Note: the PDK is modified. The flow below ran on IHP SG13G2 with a modified .lib file, in which the cells' delays, pin capacitances and power were randomly rescaled. The results are therefore not those of the original IHP SG13G2. The other PDK files (.lef, .gds, wire RC) are unchanged.

--- src/rtl/imem_loader_pkg.sv ---
// -----------------------------------------------------------------------------
// imem_loader_pkg
// Shared types and helpers for the boot-time instruction memory loader.
//   loader_state_t : loader FSM states
//   WORD_BYTES     : bytes per memory word
//   HDR_BYTES      : bytes in the little-endian word-count header
//   len_exceeds()  : word-count bound check against the writable region
// -----------------------------------------------------------------------------
package imem_loader_pkg;

    typedef enum logic [2:0] {
        ST_IDLE   = 3'd0,
        ST_HEADER = 3'd1,
        ST_LOAD   = 3'd2,
        ST_CHECK  = 3'd3,
        ST_DONE   = 3'd4,
        ST_ERROR  = 3'd5
    } loader_state_t;

    localparam int WORD_BYTES = 4;
    localparam int HDR_BYTES  = 4;

    // True when n_words words do not fit in mem_bytes bytes. The product is
    // formed wide enough that a huge header value cannot wrap to a small one.
    function automatic logic len_exceeds(input logic [31:0] n_words,
                                         input logic [31:0] mem_bytes);
        logic [33:0] n_bytes_s;
        n_bytes_s = 34'(n_words) * 34'(WORD_BYTES);
        return (n_bytes_s > {2'b00, mem_bytes});
    endfunction

endpackage

--- src/rtl/imem_loader_word_assembler.sv ---
// -----------------------------------------------------------------------------
// imem_loader_word_assembler
// Packs a byte stream into little-endian 32-bit words.
//   clk, rst_n  : clock, asynchronous active-low reset
//   srst        : synchronous clear of the lane index and partial word
//   byte_take   : a byte is transferred this cycle
//   payload     : the transferred byte belongs to the image payload
//   byte_in     : stream byte
//   byte_idx    : lane the next byte lands in (wraps 3 -> 0)
//   word_last   : current transfer completes a word (lane 3)
//   word_full   : combinational word including the current byte (valid with word_last)
//   word_ready  : registered one-cycle pulse after a payload word completes
//   word_data   : registered payload word presented with word_ready
// -----------------------------------------------------------------------------
module imem_loader_word_assembler
    import imem_loader_pkg::*;
(
    input  logic        clk,
    input  logic        rst_n,
    input  logic        srst,
    input  logic        byte_take,
    input  logic        payload,
    input  logic [7:0]  byte_in,
    output logic [1:0]  byte_idx,
    output logic        word_last,
    output logic [31:0] word_full,
    output logic        word_ready,
    output logic [31:0] word_data
);

    logic [1:0]  byte_idx_r;
    logic [23:0] lane_r;
    logic        word_ready_r;
    logic [31:0] word_data_r;
    logic        word_last_s;

    assign word_last_s = (byte_idx_r == 2'(WORD_BYTES - 1));
    // Lane 3 never touches lane_r; it is taken straight from the input.
    assign word_full   = {byte_in, lane_r};
    assign word_last   = word_last_s;
    assign byte_idx    = byte_idx_r;
    assign word_ready  = word_ready_r;
    assign word_data   = word_data_r;

    // Lane index, partial word and the registered completed-word pulse.
    always_ff @(posedge clk or negedge rst_n) begin
        if (!rst_n) begin
            byte_idx_r   <= 2'd0;
            lane_r       <= 24'd0;
            word_ready_r <= 1'b0;
            word_data_r  <= 32'd0;
        end else if (srst) begin
            byte_idx_r   <= 2'd0;
            lane_r       <= 24'd0;
            word_ready_r <= 1'b0;
        end else begin
            word_ready_r <= byte_take && payload && word_last_s;
            if (byte_take) begin
                byte_idx_r <= byte_idx_r + 2'd1;
                case (byte_idx_r)
                    2'd0:    lane_r[7:0]   <= byte_in;
                    2'd1:    lane_r[15:8]  <= byte_in;
                    2'd2:    lane_r[23:16] <= byte_in;
                    default: lane_r        <= lane_r;
                endcase
                if (payload && word_last_s) begin
                    word_data_r <= {byte_in, lane_r};
                end
            end
        end
    end

endmodule

--- src/rtl/imem_loader.sv ---
// -----------------------------------------------------------------------------
// imem_loader
// Boot-time writer for the instruction memory region. Receives a 4-byte
// little-endian word count N followed by N little-endian words over a
// valid/ready byte stream, writes them from BASE_ADDR upward and holds the CPU
// in reset until the whole image is in place.
// Optional build macro IMEM_LOADER_CHECKSUM_EN: a trailing byte equal to the XOR
// of all header and payload bytes must follow the image.
//   clk, rst_n        : clock, asynchronous active-low reset
//   start             : begins a load from IDLE, DONE or ERROR
//   rx_data/valid     : stream byte and its valid
//   rx_ready          : loader accepts a byte this cycle
//   mem_we/addr/wdata : one-cycle word write
//   cpu_hold          : CPU reset hold
//   busy, done, err   : status; done/err sticky until next start
// -----------------------------------------------------------------------------
module imem_loader
    import imem_loader_pkg::*;
#(
    parameter logic [31:0] BASE_ADDR     = 32'hBFC00000,
    parameter int          MEM_BYTES     = 4096,
    parameter int          ADDRESS_WIDTH = 32,
    parameter int          DATA_WIDTH    = 8
) (
    input  logic                     clk,
    input  logic                     rst_n,
    input  logic                     start,
    input  logic [DATA_WIDTH-1:0]    rx_data,
    input  logic                     rx_valid,
    output logic                     rx_ready,
    output logic                     mem_we,
    output logic [ADDRESS_WIDTH-1:0] mem_addr,
    output logic [31:0]              mem_wdata,
    output logic                     cpu_hold,
    output logic                     busy,
    output logic                     done,
    output logic                     err
);

    localparam logic [31:0] MAX_WORDS = 32'(MEM_BYTES / WORD_BYTES);

`ifdef IMEM_LOADER_CHECKSUM_EN
    localparam loader_state_t ST_END = ST_CHECK;
`else
    localparam loader_state_t ST_END = ST_DONE;
`endif

    loader_state_t state_r;
    loader_state_t state_next_s;

    logic        rx_ready_r, busy_r, done_r, err_r, cpu_hold_r;
    logic        rx_ready_s, busy_s, done_s, err_s, cpu_hold_s;
    logic [ADDRESS_WIDTH-1:0] mem_addr_r;
    logic [31:0] word_idx_r;
    logic [31:0] len_r;

    logic        take_s;
    logic        start_go_s;
    logic        payload_s;
    logic        hdr_done_s;
    logic        write_s;
    logic [1:0]  byte_idx_s;
    logic        word_last_s;
    logic [31:0] word_full_s;
    logic        word_ready_s;
    logic [31:0] word_data_s;

    // rx_ready_r always mirrors the current state, so it qualifies the handshake.
    assign take_s     = rx_valid && rx_ready_r;
    assign start_go_s = start && ((state_r == ST_IDLE) || (state_r == ST_DONE) ||
                                  (state_r == ST_ERROR));
    // Out-of-range words are never flagged as payload, so no write can escape the region.
    assign payload_s  = (state_r == ST_LOAD) && (word_idx_r < MAX_WORDS);
    assign hdr_done_s = (state_r == ST_HEADER) && take_s &&
                        (byte_idx_s == 2'(HDR_BYTES - 1));
    assign write_s    = payload_s && take_s && word_last_s;

    imem_loader_word_assembler u_asm (
        .clk        (clk),
        .rst_n      (rst_n),
        .srst       (start_go_s),
        .byte_take  (take_s),
        .payload    (payload_s),
        .byte_in    (rx_data[7:0]),
        .byte_idx   (byte_idx_s),
        .word_last  (word_last_s),
        .word_full  (word_full_s),
        .word_ready (word_ready_s),
        .word_data  (word_data_s)
    );

`ifdef IMEM_LOADER_CHECKSUM_EN
    logic [7:0] xor_r;

    // Running XOR of every header and payload byte.
    always_ff @(posedge clk or negedge rst_n) begin
        if (!rst_n) begin
            xor_r <= 8'd0;
        end else if (start_go_s) begin
            xor_r <= 8'd0;
        end else if (take_s && ((state_r == ST_HEADER) || (state_r == ST_LOAD))) begin
            xor_r <= xor_r ^ rx_data[7:0];
        end else begin
            xor_r <= xor_r;
        end
    end
`endif

    // FSM state register.
    always_ff @(posedge clk or negedge rst_n) begin
        if (!rst_n) begin
            state_r <= ST_IDLE;
        end else begin
            state_r <= state_next_s;
        end
    end

    // FSM next-state logic.
    always_comb begin
        state_next_s = state_r;
        case (state_r)
            ST_IDLE: begin
                if (start) begin
                    state_next_s = ST_HEADER;
                end else begin
                    state_next_s = ST_IDLE;
                end
            end
            ST_HEADER: begin
                if (hdr_done_s) begin
                    if (word_full_s == 32'd0) begin
                        state_next_s = ST_END;
                    end else if (len_exceeds(word_full_s, 32'(MEM_BYTES))) begin
                        state_next_s = ST_ERROR;
                    end else begin
                        state_next_s = ST_LOAD;
                    end
                end else begin
                    state_next_s = ST_HEADER;
                end
            end
            ST_LOAD: begin
                if (!payload_s) begin
                    state_next_s = ST_ERROR;
                end else if (write_s && (word_idx_r == (len_r - 32'd1))) begin
                    state_next_s = ST_END;
                end else begin
                    state_next_s = ST_LOAD;
                end
            end
            ST_CHECK: begin
`ifdef IMEM_LOADER_CHECKSUM_EN
                if (take_s) begin
                    if (rx_data[7:0] == xor_r) begin
                        state_next_s = ST_DONE;
                    end else begin
                        state_next_s = ST_ERROR;
                    end
                end else begin
                    state_next_s = ST_CHECK;
                end
`else
                state_next_s = ST_ERROR;
`endif
            end
            ST_DONE, ST_ERROR: begin
                if (start) begin
                    state_next_s = ST_HEADER;
                end else begin
                    state_next_s = state_r;
                end
            end
            default: state_next_s = ST_IDLE;
        endcase
    end

    // Moore outputs decoded from the next state so the registered copies line up with state_r.
    always_comb begin
        rx_ready_s = 1'b0;
        busy_s     = 1'b0;
        done_s     = 1'b0;
        err_s      = 1'b0;
        cpu_hold_s = 1'b1;
        case (state_next_s)
            ST_HEADER, ST_LOAD, ST_CHECK: begin
                rx_ready_s = 1'b1;
                busy_s     = 1'b1;
            end
            ST_DONE: begin
                done_s     = 1'b1;
                cpu_hold_s = 1'b0;
            end
            ST_ERROR: begin
                err_s      = 1'b1;
            end
            default: begin
                cpu_hold_s = 1'b1;
            end
        endcase
    end

    // Registered status outputs.
    always_ff @(posedge clk or negedge rst_n) begin
        if (!rst_n) begin
            rx_ready_r <= 1'b0;
            busy_r     <= 1'b0;
            done_r     <= 1'b0;
            err_r      <= 1'b0;
            cpu_hold_r <= 1'b1;
        end else begin
            rx_ready_r <= rx_ready_s;
            busy_r     <= busy_s;
            done_r     <= done_s;
            err_r      <= err_s;
            cpu_hold_r <= cpu_hold_s;
        end
    end

    // Word count, word index and write address.
    always_ff @(posedge clk or negedge rst_n) begin
        if (!rst_n) begin
            word_idx_r <= 32'd0;
            len_r      <= 32'd0;
            mem_addr_r <= ADDRESS_WIDTH'(BASE_ADDR);
        end else if (start_go_s) begin
            word_idx_r <= 32'd0;
            len_r      <= 32'd0;
        end else begin
            if (hdr_done_s) begin
                len_r <= word_full_s;
            end else begin
                len_r <= len_r;
            end
            if (write_s) begin
                word_idx_r <= word_idx_r + 32'd1;
                mem_addr_r <= ADDRESS_WIDTH'(BASE_ADDR) +
                              ADDRESS_WIDTH'({word_idx_r[29:0], 2'b00});
            end else begin
                word_idx_r <= word_idx_r;
            end
        end
    end

    assign rx_ready  = rx_ready_r;
    assign busy      = busy_r;
    assign done      = done_r;
    assign err       = err_r;
    assign cpu_hold  = cpu_hold_r;
    assign mem_we    = word_ready_s;
    assign mem_addr  = mem_addr_r;
    assign mem_wdata = word_data_s;

endmodule

--- config.mk ---
export PLATFORM = ihp-sg13g2
export DESIGN_NAME = imem_loader
export DESIGN_NICKNAME = d
export VERILOG_FILES = /design/src/rtl/imem_loader_pkg.sv /design/src/rtl/imem_loader_word_assembler.sv /design/src/rtl/imem_loader.sv
export SDC_FILE = /design/constraint.sdc
export NUM_CORES = 1
export LEC_CHECK = 0
export BUFFER_PORTS_ARGS = -buffer_cell sg13g2_buf_2
export CORE_MARGIN = 20
export CORE_UTILIZATION = 45
export CTS_CLUSTER_DIAMETER = 150
export DETAILED_ROUTE_END_ITERATION = 6
export LIB_FILES = /design/modified/sg13g2_stdcell_typ_1p20V_25C.lib
export MAX_ROUTING_LAYER = Metal4
export PLACE_DENSITY = 0.78
export SLEW_MARGIN = 20
export SYNTH_ARGS = -nofsm -noshare
export SYNTH_HDL_FRONTEND = slang
export SYNTH_SLANG_ARGS = --single-unit
--- constraint.sdc ---
create_clock -name clk -period 2.91 [get_ports clk]
set_clock_uncertainty 0.2 [all_clocks]
set_input_delay 0.291 -clock clk [delete_from_list [all_inputs] [get_ports clk]]
set_output_delay 0.291 -clock clk [all_outputs]
set_load 0.005 [all_outputs]
--- ihp-sg13g2_excerpts/config.mk ---
# Excerpt of ihp-sg13g2/config.mk
# A value set with ?= is a default, which the design's own settings replace.
export DONT_USE_CELLS += \
sg13g2_lgcp_1 \
sg13g2_sighold \
sg13g2_slgcp_1 \
sg13g2_dfrbp_2
export IO_PLACER_V ?= Metal2
export IO_PLACER_H ?= Metal3
export CORE_MARGIN ?= 17.5
export PLACE_DENSITY ?= 0.65
export MIN_ROUTING_LAYER    ?= Metal2
export MAX_ROUTING_LAYER    ?= Metal5
--- ihp-sg13g2_excerpts/tech.lef ---
# Excerpt of ihp-sg13g2/lef/sg13g2_tech.lef
LAYER Metal2
  TYPE ROUTING ;
  DIRECTION VERTICAL ;
  PITCH 0.48 ;
  WIDTH 0.20 ;
END Metal2
LAYER Metal3
  TYPE ROUTING ;
  DIRECTION HORIZONTAL ;
  PITCH 0.42 ;
  WIDTH 0.20 ;
END Metal3
LAYER Metal4
  TYPE ROUTING ;
  DIRECTION VERTICAL ;
  PITCH 0.48 ;
  WIDTH 0.20 ;
END Metal4
LAYER Metal5
  TYPE ROUTING ;
  DIRECTION HORIZONTAL ;
  PITCH 0.42 ;
  WIDTH 0.20 ;
END Metal5
# Excerpt of ihp-sg13g2/lef/sg13g2_stdcell.lef
SITE CoreSite
  CLASS CORE ;
  SIZE 0.48 BY 3.78 ;
END CoreSite
--- ihp-sg13g2_excerpts/setRC.tcl ---
# Excerpt of ihp-sg13g2/setRC.tcl
# Resistance in kohm and capacitance in pF, per um of wire. Final timing uses extracted values instead.
set_layer_rc -layer Metal2 -resistance 2.53519E-03 -capacitance 1.69121E-04
set_layer_rc -layer Metal3 -resistance 1.54329E-03 -capacitance 1.82832E-04
set_layer_rc -layer Metal4 -resistance 6.31424E-04 -capacitance 1.66454E-04
set_layer_rc -layer Metal5 -resistance 6.84051E-04 -capacitance 8.57431E-05
set_wire_rc -signal -resistance 2.07259E-03 -capacitance 1.73072E-04
set_wire_rc -clock -resistance 2.48603E-03 -capacitance 1.44812E-04
--- ihp-sg13g2_excerpts/modified/cells.lib ---
/* Modified .lib (not the original IHP SG13G2 values) */
/* Excerpt of the modified library that the flow read. Cells: for some kinds of gate, the type with
   the most instances after synthesis of the first run. It also covers part of the worst setup path
   after synthesis of the first run. Some of that path's arcs have their delay table, with only the
   index points near the path's slews and loads. Of an arc's conditions, only those that set its
   delay on the path are kept. Further tables are examples, with their first few index points only.
   Everything else is left out. */
/* /design/modified/sg13g2_stdcell_typ_1p20V_25C.lib (modified) */
library (sg13g2_stdcell_typ_1p20V_25C) {
  delay_model : table_lookup;
  capacitive_load_unit (1,pf);
  leakage_power_unit : "1pW";
  time_unit : "1ns";
  voltage_unit : "1V";
  nom_voltage : 1.2;
  power_lut_template (POWER_7x7ds1) {
    variable_1 : input_transition_time;
    variable_2 : total_output_net_capacitance;
  }
  lu_table_template (TIMING_DELAY_7x7ds1) {
    variable_1 : input_net_transition;
    variable_2 : total_output_net_capacitance;
  }
  power_lut_template (passive_POWER_7x1ds1) {
    variable_1 : input_transition_time;
  }
  cell (sg13g2_a21o_1) {
    area : 12.7008;
    pin (X) {
      direction : "output";
      function : "((A1*A2)+B1)";
      max_capacitance : 0.3;
      timing () {
        related_pin : "A2";
        timing_sense : positive_unate;
        timing_type : combinational;
        when : "!B1";
        cell_rise (TIMING_DELAY_7x7ds1) {
          index_1 ("0.0966, 0.174");
          index_2 ("0.001, 0.0234");
          values ( \
            "0.176867, 0.283383", \
            "0.213256, 0.321415" \
          );
        }
      }
    }
    pin (A1) {
      direction : "input";
      capacitance : 0.00260888;
    }
    pin (A2) {
      direction : "input";
      capacitance : 0.00269505;
    }
    pin (B1) {
      direction : "input";
      capacitance : 0.00252636;
    }
  }
  cell (sg13g2_a21oi_1) {
    area : 9.072;
    cell_leakage_power : 168.281;
    pin (Y) {
      direction : "output";
      function : "!((A1*A2)+B1)";
      max_capacitance : 0.3;
    }
    pin (A1) {
      direction : "input";
      capacitance : 0.00289336;
    }
    pin (A2) {
      direction : "input";
      capacitance : 0.00292751;
    }
    pin (B1) {
      direction : "input";
      capacitance : 0.00276316;
    }
  }
  cell (sg13g2_and2_1) {
    area : 9.072;
    cell_leakage_power : 158.251;
    pin (X) {
      direction : "output";
      function : "(A*B)";
      max_capacitance : 0.3;
      timing () {
        related_pin : "A";
        timing_sense : positive_unate;
        timing_type : combinational;
        cell_rise (TIMING_DELAY_7x7ds1) {
          index_1 ("0.0186, 0.0966, 0.174");
          index_2 ("0.001, 0.0234");
          values ( \
            "0.0841978, 0.171554", \
            "0.125079, 0.213671", \
            "0.151906, 0.241548" \
          );
        }
      }
    }
    pin (A) {
      direction : "input";
      capacitance : 0.00239001;
    }
    pin (B) {
      direction : "input";
      capacitance : 0.00238395;
    }
  }
  cell (sg13g2_buf_1) {
    area : 7.2576;
    cell_leakage_power : 88.2536;
    pin (X) {
      direction : "output";
      function : "A";
      max_capacitance : 0.3;
    }
    pin (A) {
      direction : "input";
      capacitance : 0.0026708;
    }
  }
  cell (sg13g2_buf_2) {
    area : 9.072;
    pin (X) {
      direction : "output";
      function : "A";
      max_capacitance : 0.6;
      timing () {
        related_pin : "A";
        timing_sense : positive_unate;
        timing_type : combinational;
        cell_fall (TIMING_DELAY_7x7ds1) {
          index_1 ("0.0186, 0.0966, 0.174");
          index_2 ("0.001, 0.0468");
          values ( \
            "0.0769201, 0.154436", \
            "0.122634, 0.201788", \
            "0.152689, 0.234243" \
          );
        }
      }
    }
    pin (A) {
      direction : "input";
      capacitance : 0.00309073;
    }
  }
  cell (sg13g2_dfrbpq_1) {
    area : 48.9888;
    cell_leakage_power : 510.516;
    pin (Q) {
      direction : "output";
      function : "IQ";
      max_capacitance : 0.3;
      timing () {
        related_pin : "CLK";
        timing_sense : non_unate;
        timing_type : rising_edge;
        cell_fall (TIMING_DELAY_7x7ds1) {
          index_1 ("0.0186, 0.0966, 0.174");
          index_2 ("0.001, 0.0234");
          values ( \
            "0.183599, 0.24885", \
            "0.228354, 0.293755", \
            "0.258441, 0.323807" \
          );
        }
      }
    }
    pin (CLK) {
      direction : "input";
      capacitance : 0.00360058;
      internal_power () {
        rise_power (passive_POWER_7x1ds1) {
          index_1 ("0.0186, 0.0966, 0.174");
          values ( \
            "0.0138085, 0.0133256, 0.0133586" \
          );
        }
      }
    }
    pin (D) {
      direction : "input";
      capacitance : 0.00184551;
    }
    pin (RESET_B) {
      direction : "input";
      capacitance : 0.00661266;
    }
    ff (IQ,IQN) {
      clear : "RESET_B'";
      clocked_on : "CLK";
      next_state : "D";
    }
  }
  cell (sg13g2_inv_1) {
    area : 5.4432;
    cell_leakage_power : 54.8128;
    pin (Y) {
      direction : "output";
      function : "!(A)";
      max_capacitance : 0.3;
      timing () {
        related_pin : "A";
        timing_sense : negative_unate;
        timing_type : combinational;
        cell_rise (TIMING_DELAY_7x7ds1) {
          index_1 ("0.0186, 0.0966, 0.174");
          index_2 ("0.001, 0.0234, 0.039");
          values ( \
            "0.0302301, 0.124798, 0.188361", \
            "0.0585551, 0.187247, 0.253343", \
            "0.0727052, 0.236714, 0.310518" \
          );
        }
      }
    }
    pin (A) {
      direction : "input";
      capacitance : 0.0029248;
    }
  }
  cell (sg13g2_mux2_1) {
    area : 18.144;
    cell_leakage_power : 381.825;
    pin (X) {
      direction : "output";
      function : "(!S*A0)+(S*A1)";
      max_capacitance : 0.3;
      timing () {
        related_pin : "A0";
        timing_sense : positive_unate;
        timing_type : combinational;
        cell_rise (TIMING_DELAY_7x7ds1) {
          index_1 ("0.0186, 0.0966, 0.174");
          index_2 ("0.001, 0.0234, 0.039");
          values ( \
            "0.0800954, 0.151691, 0.196694", \
            "0.1161, 0.188033, 0.233133", \
            "0.1406, 0.213439, 0.258684" \
          );
        }
      }
      internal_power () {
        related_pin : "S";
        rise_power (POWER_7x7ds1) {
          index_1 ("0.0186, 0.0966");
          index_2 ("0.001, 0.0234, 0.039");
          values ( \
            "0.0134336, 0.0139969, 0.0140376", \
            "0.0132984, 0.0138332, 0.0139196" \
          );
        }
      }
    }
    pin (A0) {
      direction : "input";
      capacitance : 0.00319763;
    }
    pin (A1) {
      direction : "input";
      capacitance : 0.0033173;
    }
    pin (S) {
      direction : "input";
      capacitance : 0.00580786;
    }
  }
  cell (sg13g2_nand2_1) {
    area : 7.2576;
    cell_leakage_power : 94.2449;
    pin (Y) {
      direction : "output";
      function : "!(A*B)";
      max_capacitance : 0.3;
      internal_power () {
        related_pin : "B";
        rise_power (POWER_7x7ds1) {
          index_1 ("0.0186, 0.0966, 0.174");
          index_2 ("0.001, 0.0234");
          values ( \
            "0.00251278, 0.00270283", \
            "0.00231626, 0.00252747", \
            "0.00246613, 0.00244804" \
          );
        }
      }
    }
    pin (A) {
      direction : "input";
      capacitance : 0.00352083;
    }
    pin (B) {
      direction : "input";
      capacitance : 0.00363331;
    }
  }
  cell (sg13g2_nand4_1) {
    area : 10.8864;
    pin (Y) {
      direction : "output";
      function : "!(A*B*C*D)";
      max_capacitance : 0.3;
      timing () {
        related_pin : "C";
        timing_sense : negative_unate;
        timing_type : combinational;
        cell_fall (TIMING_DELAY_7x7ds1) {
          index_1 ("0.174, 0.3294");
          index_2 ("0.001, 0.0234");
          values ( \
            "0.149771, 0.382067", \
            "0.182069, 0.439189" \
          );
        }
      }
    }
    pin (A) {
      direction : "input";
      capacitance : 0.00350266;
    }
    pin (B) {
      direction : "input";
      capacitance : 0.00367261;
    }
    pin (C) {
      direction : "input";
      capacitance : 0.00369547;
    }
    pin (D) {
      direction : "input";
      capacitance : 0.00365919;
    }
  }
  cell (sg13g2_nor2_1) {
    area : 7.2576;
    cell_leakage_power : 68.8265;
    pin (Y) {
      direction : "output";
      function : "!(A+B)";
      max_capacitance : 0.3;
    }
    pin (A) {
      direction : "input";
      capacitance : 0.00334475;
    }
    pin (B) {
      direction : "input";
      capacitance : 0.00321097;
    }
  }
  cell (sg13g2_nor4_1) {
    area : 10.8864;
    pin (Y) {
      direction : "output";
      function : "!(A+B+C+D)";
      max_capacitance : 0.3;
      timing () {
        related_pin : "B";
        timing_sense : negative_unate;
        timing_type : combinational;
        cell_rise (TIMING_DELAY_7x7ds1) {
          index_1 ("0.0186, 0.0966");
          index_2 ("0.001, 0.0234");
          values ( \
            "0.120961, 0.411819", \
            "0.148278, 0.440477" \
          );
        }
      }
    }
    pin (A) {
      direction : "input";
      capacitance : 0.00328543;
    }
    pin (B) {
      direction : "input";
      capacitance : 0.0033033;
    }
    pin (C) {
      direction : "input";
      capacitance : 0.00326956;
    }
    pin (D) {
      direction : "input";
      capacitance : 0.00311585;
    }
  }
  cell (sg13g2_o21ai_1) {
    area : 9.072;
    cell_leakage_power : 191.226;
    pin (Y) {
      direction : "output";
      function : "!((A1+A2)*B1)";
      max_capacitance : 0.3;
      timing () {
        related_pin : "A2";
        timing_sense : negative_unate;
        timing_type : combinational;
        cell_rise (TIMING_DELAY_7x7ds1) {
          index_1 ("0.0186, 0.0966, 0.174");
          index_2 ("0.001, 0.0234");
          values ( \
            "0.068426, 0.253146", \
            "0.10284, 0.294831", \
            "0.126994, 0.33555" \
          );
        }
      }
    }
    pin (A1) {
      direction : "input";
      capacitance : 0.00367499;
    }
    pin (A2) {
      direction : "input";
      capacitance : 0.00364125;
    }
    pin (B1) {
      direction : "input";
      capacitance : 0.0034985;
    }
  }
  cell (sg13g2_or2_1) {
    area : 9.072;
    cell_leakage_power : 178.087;
    pin (X) {
      direction : "output";
      function : "(A+B)";
      max_capacitance : 0.3;
      timing () {
        related_pin : "A";
        timing_sense : positive_unate;
        timing_type : combinational;
        cell_rise (TIMING_DELAY_7x7ds1) {
          index_1 ("0.0186, 0.0966, 0.174");
          index_2 ("0.001, 0.0234");
          values ( \
            "0.062567, 0.135799", \
            "0.103819, 0.177631", \
            "0.130422, 0.205199" \
          );
        }
      }
    }
    pin (A) {
      direction : "input";
      capacitance : 0.00303656;
    }
    pin (B) {
      direction : "input";
      capacitance : 0.00282546;
    }
  }
  cell (sg13g2_tielo) {
    area : 7.2576;
    cell_leakage_power : 64.2113;
    pin (L_LO) {
      direction : "output";
      function : "0";
    }
  }
  cell (sg13g2_xor2_1) {
    area : 14.5152;
    cell_leakage_power : 168.183;
    pin (X) {
      direction : "output";
      function : "(A^B)";
      max_capacitance : 0.3;
      timing () {
        related_pin : "B";
        timing_sense : non_unate;
        timing_type : combinational;
        cell_fall (TIMING_DELAY_7x7ds1) {
          index_1 ("0.174, 0.3294");
          index_2 ("0.001, 0.0234");
          values ( \
            "0.157005, 0.385917", \
            "0.202832, 0.491819" \
          );
        }
      }
    }
    pin (A) {
      direction : "input";
      capacitance : 0.00689432;
    }
    pin (B) {
      direction : "input";
      capacitance : 0.00616273;
    }
  }
}
(results with the modified .lib)
# Yosys cells after proc, flatten, opt, wreduce, memory -nomap -nowiden
# Index checks and enable logic that the tools add are counted.
# W data, S select, Z words.
# classes
addsub	4
order_cmp	2
eq_ne	14
muxes	24
bitwise	1
n_reduce_logical	27
# ops
cell	n
$mux W32	4
$mux W24	2
$gt A34 B13 Y1 const B	1
$add A32 B1 Y32 const B	1
$add A32 B32 Y32 const A	1
$eq A32 B32 Y1	1
$logic_not A32 Y1	1
$lt A32 B11 Y1 const B	1
$sub A32 B1 Y32 const B	1
$mux W8	3
$mux W3	6
$pmux W3 S5	1
$eq A3 B2 Y1 const B	4
$eq A3 B3 Y1 const B	4
$reduce_bool A2 Y1	6
$logic_and A1 B1 Y1	9
$reduce_and A2 Y1	4
$eq A3 B1 Y1 const B	2
$mux W1	6
$eq A2 B2 Y1 const B	2
$mux W2	2
$logic_not A3 Y1	1
$reduce_and A3 Y1	1
$reduce_or A3 Y1	1
6 further kinds	7
# totals
register_bits	162
inputBits	12
out_inout_bits	70

# Depth between registers and ports, before layout
# Gate-level depths: netlist of the first run.
# logic_depth
ltp_word	11
ltp_mapped	10

# Modules after synthesis
# A second synthesis of the first run with hierarchy kept.
# hier_totals
hier_cells	720
hier_area_um2	13696.6
# modules_own_cells
mod	n_inst	cells_each	area_each_um2	seq_area_each_um2
imem_loader	1	552	9273.1	4947.9
imem_loader_word_assembler	1	168	4423.5	2890.3

# Worst setup path before layout of the first run
# No wires, ideal clock.
# synth_timing
path_type	register to register
startpoint	reg len_r[8]
endpoint	reg state_r[2]
arrival_ns	2.085
setup_slack_ns	0.480
stages_incl_launch_ff	10
n_path_buf	1
synth_period_minus_slack_ns	2.430
path_cell_list	dfrbpq_1 -> nor4_1 -> nand4_1 -> buf_2 -> nor4_1 -> xor2_1 -> a22oi_1 -> nand4_1 -> o21ai_1 -> a21o_1
# synth_via
elab_chain_len	6
# synth_rtl
item	line_no	source
start: declaration	imem_loader.sv:55	logic [31:0] len_r;
start signal: assignment	imem_loader.sv:230	len_r <= word_full_s;
start signal: assignment	imem_loader.sv:232	len_r <= len_r;
$sub A32 B1 Y32	imem_loader.sv:145	end else if (write_s && (word_idx_r == (len_r - 32'd1))) begin
$eq A32 B32 Y1	imem_loader.sv:145	
$logic_and A1 B1 Y1	imem_loader.sv:145	
$mux W3	imem_loader.sv:145	
$mux W3	imem_loader.sv:143	if (!payload_s) begin
$pmux W3 S5	imem_loader.sv:121	case (state_r)
named net state_next_s[2]	imem_loader.sv:49	loader_state_t state_next_s;
end signal: assignment	imem_loader.sv:114	state_r <= state_next_s;
end: declaration	imem_loader.sv:48	loader_state_t state_r;
# The timed path passes the listed nets, and every way through them passes these cells.
# A chain may end at the register's enable or synchronous reset.

# Worst setup path in the final report of the first run
# layout_timing
startpoint	reg len_r[3]
endpoint	reg state_r[2]
# The elaborated chain is that of the path after synthesis.

# Cells and area after synthesis of the first run, for the excerpt's cell types
# synth_cells_by_type
lib_cell	n	area_um2
dfrbpq_1	160	7838.2
nand2_1	77	558.8
inv_1	49	266.7
mux2_1	44	798.3
o21ai_1	44	399.2
nor2_1	43	312.1
a21oi_1	39	353.8
buf_1	35	254.0
xor2_1	24	348.4
and2_1	18	163.3
nand4_1	16	174.2
nor4_1	16	174.2
buf_2	6	54.4
or2_1	5	45.4
a21o_1	3	38.1
tielo	1	7.3
types not in the excerpt (16)	125	1373.3
total	705	13159.7

# Slew, load and delay along the worst setup path after synthesis of the first run
# No wires, ideal clock.
# synth_path_start
path_type	register to register
launch_clk_at_ns	0.0000
# synth_arcs
lib_cell	arc	edge_in_out	in_slew_ns	output_load_pF	cell_delay_ns
dfrbpq_1	CLK->Q	rise->fall	0.0000	0.0232	0.2374
nor4_1	B->Y	fall->rise	0.0928	0.0100	0.2642
nand4_1	C->Y	rise->fall	0.2490	0.0030	0.1876
buf_2	A->X	fall->fall	0.1236	0.0322	0.1876
nor4_1	B->Y	fall->rise	0.0794	0.0101	0.2602
xor2_1	B->X	rise->fall	0.2543	0.0029	0.2030
a22oi_1	A2->Y	fall->rise	0.1406	0.0035	0.1770
nand4_1	A->Y	rise->fall	0.1233	0.0062	0.1634
o21ai_1	A2->Y	fall->rise	0.1443	0.0092	0.1915
a21o_1	A2->X	rise->rise	0.1644	0.0018	0.2128
# synth_capture
arrival_ns	2.0847
required_ns	2.5647
setup_slack_ns	0.4799

(results with the modified .lib)
==> flow_summary_export.csv, run 1 <==
group,metric,value,unit
outcome,status,"finished with violations",
outcome,violations,"max-fanout violations",
placement,hpwl,18400,µm
sta,period_share,0.933,
synthesis,ys_seq_area_frac,0.596,
layout,final_common_cell,"dfrbpq_1",
sta,whs,0.0771,ns
pwr,ir_drop,5.35,mV
die,core-area,28300,µm²
placement,dp_cells,822,
sta,final_max_slew_viol_count,0,
clock_network,path_clk_slew,0.04,ns
layout,syn2layout_area_growth,20.4,%
die,die_h,211,µm
sta,min_period,2.72,ns
layout,final_cell_area,15800,µm²
hold_path,hold_path.class,"in2async",
synthesis,ys_types,32,
layout,drive_above_1_share,0.160,
worst_setup_path,crit_required,3.09,ns
die,pin_count,82,
worst_setup_path,crit_slowest_cell,"or4_2",
worst_setup_path,crit_arrival,2.90,ns
route,routed_wl,24900,µm
pwr,pwr_density_cell,538,nW/µm²
route,vias,5479,
layout,register_area,7840,µm²
worst_setup_path,cp_max_fo,5,
synthesis,yosysWarnings,1,
sta,tns,0,ns
sta,max-slew-margin-rel,0.791,
global_routing,grt_max_degree,17,
sta,worstMarginPinSlew,0.523,ns
clock_network,clock-root-buffer,"buf_8",
route,via_per_inst,6.20,
route,firstDrtPassIters,4,
die,dieArea,44500,µm²
worst_setup_path,start_kind,"flop",
die,die_x,211,µm
route,ant_nets,0,
global_routing,grt_pass1_vias,5748,
clock_network,cts_buffer_depth,3,
placement,gp_congestion,0.674,
clock_network,clkSinkCount,160,
global_routing,grt_first_pass_wirelength,38700,µm
sta,max_freq,368,MHz
worst_setup_path,critPathKind,"reg2reg",
clock_network,numCtsBuffers,49,
worst_setup_path,slowest_delay,0.39,ns
layout,final_util,0.559,
layout,nFillCells,1442,
layout,finalNetCount,897,
placement,place_area,14100,µm²
route,drtIter0Drc,231,
worst_setup_path,crit_start,"len_r[3]",
worst_setup_path,rrSetupSlack,0.19,ns
global_routing,antenna_found_initial,0,
synthesis,netlist_area,13200,µm²
synthesis,avgSynthCellArea,18.7,µm²
layout,multi_input_area,4750,µm²
sta,setup_violations,0,
global_routing,gr-total-overflow,0,
placement,pre_cts_ws,0.174,ns
route,wl_per_cell,28.2,µm
worst_setup_path,endpoint_kind,"flop",
global_routing,track_usage,0.104,
synthesis,syn_inst,705,
synthesis,ys_ff_latch,160,
pwr,power,8.53,mW
clock_network,insertion_delay,0.53,ns
pwr,p_leak,972,nW
layout,num_antenna_cells,0,
sta,timing.final.hold_violations,0,
worst_setup_path,path_cells,"nor4_2 > buf_1 > nand3_1 > or4_2 > nor4_2 > nand3b_1 > nand4_1 > o21ai_1 > a21o_1",
die,tapCellCount,0,
worst_setup_path,crit_top_cell,"nor4_2",
sta,fanout_violations,1,
die,num_rows,44,
route,drc,0,
sta,setup_slack,0.194,ns
layout,fin_cells,883,
clock_network,tritoncts,"done",
job,cap_viol_max_count,0,
placement,portBuffers,79,
worst_setup_path,r2r_start,"len_r[3]",
layout,mostFrequentLayoutCells,"dfrbpq_1, buf_2, buf_1",
clock_network,htreeDepth,5,
die,start_util,0.464,
## path summary, 6_finish.rpt
kind,to,depth (start not counted)
max in group asynchronous,len_r[2],3
max reg2reg,state_r[2],9
min,mem_addr[30],2
min in group clk,mem_addr[30],1
min reg2reg,mem_addr[30],1
max,state_r[2],9
## timing repair
action / in CTS / in global routing
gates resized for setup: 0 / 1
hold buffers: 10 / 0
setup buffers: 0 / 2
endpoints found under the hold margin: 45 / 0
setup endpoints to repair: 0 / 5
## synthesized netlist by cell type
cell type | number | area share
dfrbpq_1 | 160 | 0.60
nand2_1 | 77 | 0.042
inv_1 | 49 | 0.020
mux2_1 | 44 | 0.061
o21ai_1 | 44 | 0.030
nor2_1 | 43 | 0.024
a21oi_1 | 39 | 0.027
nand3_1 | 39 | 0.027
buf_1 | 35 | 0.019
xor2_1 | 24 | 0.026
and2_1 | 18 | 0.012
nor2b_1 | 18 | 0.012
nand4_1 | 16 | 0.013
nor3_1 | 16 | 0.011
nor4_1 | 16 | 0.013
xnor2_1 | 13 | 0.014
nand2b_1 | 9 | 0.0062
buf_2 | 6 | 0.0041
a22oi_1 | 5 | 0.0041
nor4_2 | 5 | 0.0083
or2_1 | 5 | 0.0034
nand3b_1 | 4 | 0.0039
a21o_1 | 3 | 0.0029
and4_1 | 3 | 0.0033
or4_2 | 3 | 0.0037
a221oi_1 | 2 | 0.0022
and3_1 | 2 | 0.0019
or3_1 | 2 | 0.0019
or4_1 | 2 | 0.0022
or2_2 | 1 | 0.00083
or3_2 | 1 | 0.0011
tielo | 1 | 0.00055
## state kept, by name (all words and copies together), names as in the netlist
name	flops
u_asm.word_data	32
u_asm.word_ready	1
cpu_hold	1
mem_addr	30
u_asm.byte_idx	2
done	1
word_idx_r	32
busy	1
u_asm.lane_r	24
len_r	32
err	1
state_r	3
## logic make-up (layout without fill, tap and decap cells)
logic type / Yosys count / count (layout) / share of synthesized area
AO/OA/AOI/OAI: 93 / 93 / 0.0664
XOR/XNOR: 37 / 37 / 0.0408
buffers and inverters: 90 / 267 / 0.0437
flip-flops: 160 / 160 / 0.596
multiplexers: 44 / 44 / 0.0607
other: 1 / 2 / 0.000552
AND/OR/NAND/NOR: 280 / 280 / 0.192
## critical path, delay by kind of cell (launching register included)
kind	cells	cell delay, ns
flops	1	0.27
simple gates	6	1.42
compound gates	2	0.46
buf+inv	1	0.21
## cell type report
type	count	area share
multi-input cells	454	0.300
inverters	49	0.0168
clock buffers	49	0.0949
repair buffers	169	0.0928
tie cells	2	0.000916
flip-flops and latches	160	0.495
## routing by layer
layer,global-route usage,up-vias,wire [µm]
Metal2,0.181,2515,12800
Metal3,0.126,90,11500
Metal4,0,0,548
Metal5,-,-,0
Metal1,-,2874,-
## where the power goes
group          switching [mW]  total, mW  internal, mW
sequential              0.287       4.62          4.34
clock                   0.828       2.54          1.71
combinational           0.751       1.36         0.613
total                    1.87       8.53          6.66
Power figures use the tool's default switching activity.
==> run 2, diff against run 1 <==
--- a/config.mk
+++ b/config.mk
@@ -6,7 +6,7 @@
 export NUM_CORES = 1
 export LEC_CHECK = 0
 export BUFFER_PORTS_ARGS = -buffer_cell sg13g2_buf_2
-export CORE_MARGIN = 20
+export CAP_MARGIN = 30
 export CORE_UTILIZATION = 45
 export CTS_CLUSTER_DIAMETER = 150
 export DETAILED_ROUTE_END_ITERATION = 6
(results with the modified .lib)
==> run 2 against run 1 <==
Net effect: utilization is 0.096 points higher; critical path type unchanged; critical endpoint unchanged; routed wire length is 1.0% higher; the run still ends with max-fanout violations unresolved; worst setup slack better by 0.0074 ns; global-route usage is 0.78 points higher; via count is 2.2% higher; sequential cell count stayed put; hold slack better by 0.052 ns.
==> flow_summary_export.csv, run 2 (synthesis gave the netlist of run 1 again) <==
group,metric,value,unit
outcome,status,"finished with violations",
outcome,violations,"max-fanout violations",
sta,fanout_violations,1,
worst_setup_path,r2r_start,"len_r[8]",
sta,rsz0062_at_grt,"false",
placement,pre_cts_ws,0.0950,ns
die,tapCellCount,0,
global_routing,grt_first_pass_wirelength,39700,µm
worst_setup_path,crit_slowest_cell,"dfrbpq_1",
worst_setup_path,endpoint,"state_r[2]",
sta,timing.final.hold_violations,0,
route,wl_metal3,11600,µm
die,die_h,206,µm
global_routing,gr-total-overflow,0,
pwr,ir_drop,8.23,mV
clock_network,cts_buffer_depth,3,
worst_setup_path,path_cells,"nor4_2 > nand4_1 > buf_2 > buf_1 > or3_1 > xnor2_1 > nand3_1 > or4_1 > o21ai_1 > a21o_1",
clock_network,numCtsBuffers,49,
sta,period_share,0.931,
route,metal2Wirelength,12500,µm
placement,gp_congestion,0.673,
placement,portBuffers,79,
sta,worstMarginPinSlew,0.451,ns
layout,fin_cells,883,
worst_setup_path,crit_start,"len_r[8]",
sta,max_freq,369,MHz
sta,setup_slack,0.202,ns
worst_setup_path,endpoint_kind,"flop",
route,wl_per_cell,28.5,µm
worst_setup_path,rrSetupSlack,0.20,ns
layout,syn2layout_area_growth,20.6,%
layout,nFillCells,1431,
route,dr_wl_metal4,1100,µm
pwr,power,8.53,mW
route,firstDrtPassIters,5,
die,core-area,28300,µm²
clock_network,path_clk_slew,0.04,ns
placement,hpwl,19000,µm
route,via_per_inst,6.34,
worst_setup_path,critPathKind,"reg2reg",
layout,final_cell_area,15900,µm²
worst_setup_path,r2r_end,"state_r[2]",
worst_setup_path,crit_required,3.08,ns
route,drc,0,
clock_network,insertion_delay,0.52,ns
layout,num_antenna_cells,0,
layout,mostFrequentLayoutCells,"dfrbpq_1, buf_2, nand2_1",
layout,finalNetCount,897,
sta,min_period,2.71,ns
worst_setup_path,start_kind,"flop",
clock_network,htreeDepth,5,
worst_setup_path,cp_max_fo,7,
die,die_x,206,µm
placement,dp_cells,820,
worst_setup_path,path_buf_inv,2,
layout,final_util,0.560,
clock_network,clock-root-buffer,"buf_8",
placement,place_area,14100,µm²
worst_setup_path,cp_num_cells,10,
worst_setup_path,cp_top_family,"simple AND/OR/NAND/NOR gates",
route,routed_wl,25200,µm
route,vias,5602,
route,ant_nets,0,
sta,whs,0.129,ns
die,pin_count,82,
worst_setup_path,slowest_delay,0.29,ns
sta,tns,0,ns
die,dieArea,42400,µm²
pwr,pwr_density_cell,538,nW/µm²
clock_network,tritoncts,"done",
die,start_util,0.464,
layout,final_common_cell,"dfrbpq_1",
route,drtIter0Drc,318,
worst_setup_path,r2r_cells,10,
layout,drive_above_1_share,0.168,
sta,max-slew-margin-rel,0.820,
global_routing,grt_max_degree,17,
sta,setup_violations,0,
clock_network,clkSinkCount,160,
global_routing,antenna_found_initial,0,
hold_path,hold_path.class,"reg2reg",
die,num_rows,44,
global_routing,track_usage,0.112,
global_routing,grt_pass1_vias,5862,
worst_setup_path,crit_arrival,2.88,ns
sta,final_max_slew_viol_count,0,
pwr,p_leak,974,nW
job,cap_viol_max_count,0,
-- run 2: changes by cell type in the layout (fill, tap and decap cells not counted) --
cell	previous run	this run
nor3_1	16	15
dlygate4sd3_1	10	11
buf_2	80	86
buf_1	78	71
nor3_2	0	1
-- run 2: final cells by class --
type,instances,area (µm²),share of cell area
Clock buffer,49,1500,0.0948
Inverter,49,267,0.0168
Multi-Input combinational cell,454,4760,0.300
Sequential cell,160,7840,0.494
Tie cell,2,14.5,0.000915
Timing Repair Buffer,169,1490,0.0939
-- run 2: repair_timing --
item,CTS,global route
resized for setup,0,2
hold endpoints to repair,45,0
hold buffers,11,0
setup endpoints to repair,0,27
setup buffers,0,3
-- run 2: worst min-delay path by stage --
stage | from | to | slack (ns) | cells after the start
3_3_place_gp | mem_addr[15] | mem_addr[15] | 0.12 | 1
3_5_place_dp | mem_addr[20] | mem_addr[20] | 0.12 | 1
5_1_grt | mem_addr[20] | mem_addr[20] | 0.14 | 1
2_1_floorplan | mem_addr[12] | mem_addr[12] | 0.11 | 1
6_report | mem_addr[15] | mem_addr[15] | 0.13 | 1
4_1_cts | mem_addr[20] | mem_addr[20] | 0.13 | 1
-- run 2: worst register-to-register path: stages, from the launching register on --
cell and delay, ns:
dfrbpq_1 0.29, nor4_2 0.24, nand4_1 0.19, buf_2 0.18
buf_1 0.19, or3_1 0.25, xnor2_1 0.19, nand3_1 0.15
or4_1 0.26, o21ai_1 0.19, a21o_1 0.23
-- run 2: metal layers --
layer	vias up	global-route usage	part of all wire
Metal3	183	0.132	0.46
Metal2	2540	0.195	0.50
Metal1	2879	-	-
Metal4	0	0.00294	0.044
Metal5	-	-	0
-- run 2: where the power goes --
group,internal [mW],switching (mW),total (mW)
Sequential,4.34,0.282,4.62
Combinational,0.620,0.754,1.37
Clock,1.71,0.829,2.54
Total,6.67,1.86,8.53
==> run 3, diff against run 2 <==
--- a/config.mk
+++ b/config.mk
@@ -7,12 +7,13 @@
 export LEC_CHECK = 0
 export BUFFER_PORTS_ARGS = -buffer_cell sg13g2_buf_2
 export CAP_MARGIN = 30
-export CORE_UTILIZATION = 45
+export CORE_UTILIZATION = 35
+export CTS_BUF_LIST = sg13g2_buf_8
 export CTS_CLUSTER_DIAMETER = 150
 export DETAILED_ROUTE_END_ITERATION = 6
 export LIB_FILES = /design/modified/sg13g2_stdcell_typ_1p20V_25C.lib
 export MAX_ROUTING_LAYER = Metal4
-export PLACE_DENSITY = 0.78
+export PLACE_DENSITY = 0.65
 export SLEW_MARGIN = 20
 export SYNTH_ARGS = -nofsm -noshare
 export SYNTH_HDL_FRONTEND = slang
(results with the modified .lib)
==> run 3 against run 2 <==
Net effect: the run still ends with max-fanout violations unresolved; sequential power about the same; via count decreased by 0.62%; sequential cell count unchanged; count of clock-buffer cells in the layout unchanged; global-route usage decreased by 1.8 points; power decreased by 5.1%; final cell count increased by 0.34%; critical endpoint unchanged; largest cell class unchanged.
==> flow_summary_export.csv, run 3 (synthesis gave the netlist of run 1 again) <==
group,metric,value,unit
outcome,status,"finished with violations",
outcome,violations,"max-fanout violations",
worst_setup_path,endpoint_kind,"flop",
route,wl_per_cell,29.6,µm
layout,mostFrequentLayoutCells,"dfrbpq_1, buf_2, buf_1",
route,vias,5567,
layout,drive_above_1_share,0.167,
route,drtIter0Drc,288,
clock_network,numCtsBuffers,49,
worst_setup_path,crit_slowest_cell,"or4_1",
sta,worstMarginPinSlew,0.536,ns
worst_setup_path,critPathKind,"reg2reg",
clock_network,path_clk_slew,0.04,ns
global_routing,track_usage,0.0942,
pwr,pwr_density_cell,521,nW/µm²
layout,finalNetCount,900,
worst_setup_path,slowest_delay,0.28,ns
hold_path,hold_path.class,"in2reg",
layout,multi_input_area,4780,µm²
placement,portBuffers,79,
job,cap_viol_max_count,0,
sta,min_period,2.73,ns
global_routing,gr-total-overflow,0,
die,dieArea,52400,µm²
die,die_h,229,µm
placement,hpwl,20000,µm
layout,final_common_cell,"dfrbpq_1",
global_routing,grt_first_pass_wirelength,40800,µm
sta,rsz0062_at_grt,"false",
worst_setup_path,crit_top_cell,"buf_2",
layout,num_antenna_cells,0,
global_routing,grt_pass1_vias,5913,
sta,max-slew-margin-rel,0.786,
die,die_x,229,µm
clock_network,tritoncts,"done",
layout,nFillCells,2175,
die,num_rows,50,
clock_network,clock-root-buffer,"buf_8",
clock_network,cts_buffer_depth,3,
placement,gp_congestion,0.650,
route,via_per_inst,6.28,
route,drc,0,
layout,final_util,0.425,
layout,syn2layout_area_growth,18.0,%
placement,place_area,14200,µm²
layout,final_cell_area,15500,µm²
sta,tns,0,ns
route,ant_nets,0,
sta,final_max_slew_viol_count,0,
global_routing,grt_max_degree,17,
global_routing,antenna_found_initial,0,
sta,period_share,0.939,
sta,setup_violations,0,
layout,register_area,7840,µm²
die,start_util,0.360,
route,firstDrtPassIters,4,
sta,fanout_violations,1,
worst_setup_path,crit_arrival,2.81,ns
worst_setup_path,crit_required,2.99,ns
pwr,p_leak,1540,nW
clock_network,insertion_delay,0.43,ns
pwr,ir_drop,10.4,mV
die,core-area,36600,µm²
worst_setup_path,start_kind,"flop",
worst_setup_path,cp_max_fo,6,
die,tapCellCount,0,
clock_network,htreeDepth,5,
sta,max_freq,366,MHz
worst_setup_path,path_cells,"nor4_2 > buf_2 > nand4_1 > buf_2 > buf_1 > or3_1 > xnor2_1 > nand3_1 > or4_1 > o21ai_1 > a21o_1",
clock_network,clkSinkCount,160,
die,pin_count,82,
route,routed_wl,26300,µm
sta,timing.final.hold_violations,0,
run 3: critical path: cells and delay by family, from the launching register on:
family	cells	cell delay, ns
buf+inv	3	0.53
simple gates	5	0.97
flops	1	0.26
xor+xnor	1	0.19
compound gates	2	0.44
run 3: where the power goes:
part | switching, mW | internal [mW]
Sequential | 0.271 | 4.34
Combinational | 0.797 | 0.638
Clock | 0.771 | 1.28
run 3: metrics by stage:
stage	power (mW)	worst slack [ns]	cells	hold slack, ns
after floorplan	5.58	0.480	706	0.115
after global routing	8.38	0.0233	886	0.0983
after detailed placement	6.01	0.0386	824	0.117
after CTS	8.05	0.00418	882	0.0767
final	8.10	0.179	886	0.102
after global placement	6.00	0.0816	824	0.116
run 3: repair_timing:
item / in CTS / in global routing
resized for setup: 0 / 5
hold buffers: 9 / 0
setup buffers: 0 / 4
setup endpoints to repair: 0 / 20
endpoints found under the hold margin: 29 / 0
run 3: worst paths after layout:
path,startpoint,slack [ns],to,depth (start not counted)
worst max register to register,len_r[3],0.18,state_r[2],11
max in group asynchronous,rst_n,1.16,mem_addr[11],5
worst min register to register,mem_addr[20],0.13,mem_addr[20],1
worst min-delay path,rx_valid,0.10,u_asm.byte_idx[0],4
min in group asynchronous,rst_n,0.46,len_r[28],2
worst max-delay path,len_r[3],0.18,state_r[2],11
run 3: final cells by class:
| cell class | count | area share |
|---|---|---|
| tie | 2 | 0.000934 |
| clock buffer | 49 | 0.0744 |
| sequential | 160 | 0.505 |
| inverter | 49 | 0.0172 |
| multi-input combinational | 454 | 0.307 |
| timing repair buffer | 172 | 0.0955 |
run 3: metal layers:
layer	vias up	routed length, µm	GRT usage
Metal4	0	575	0.00225
Metal2	2587	12900	0.154
Metal3	100	12800	0.120
Metal1	2880	-	-
Metal5	-	0	-
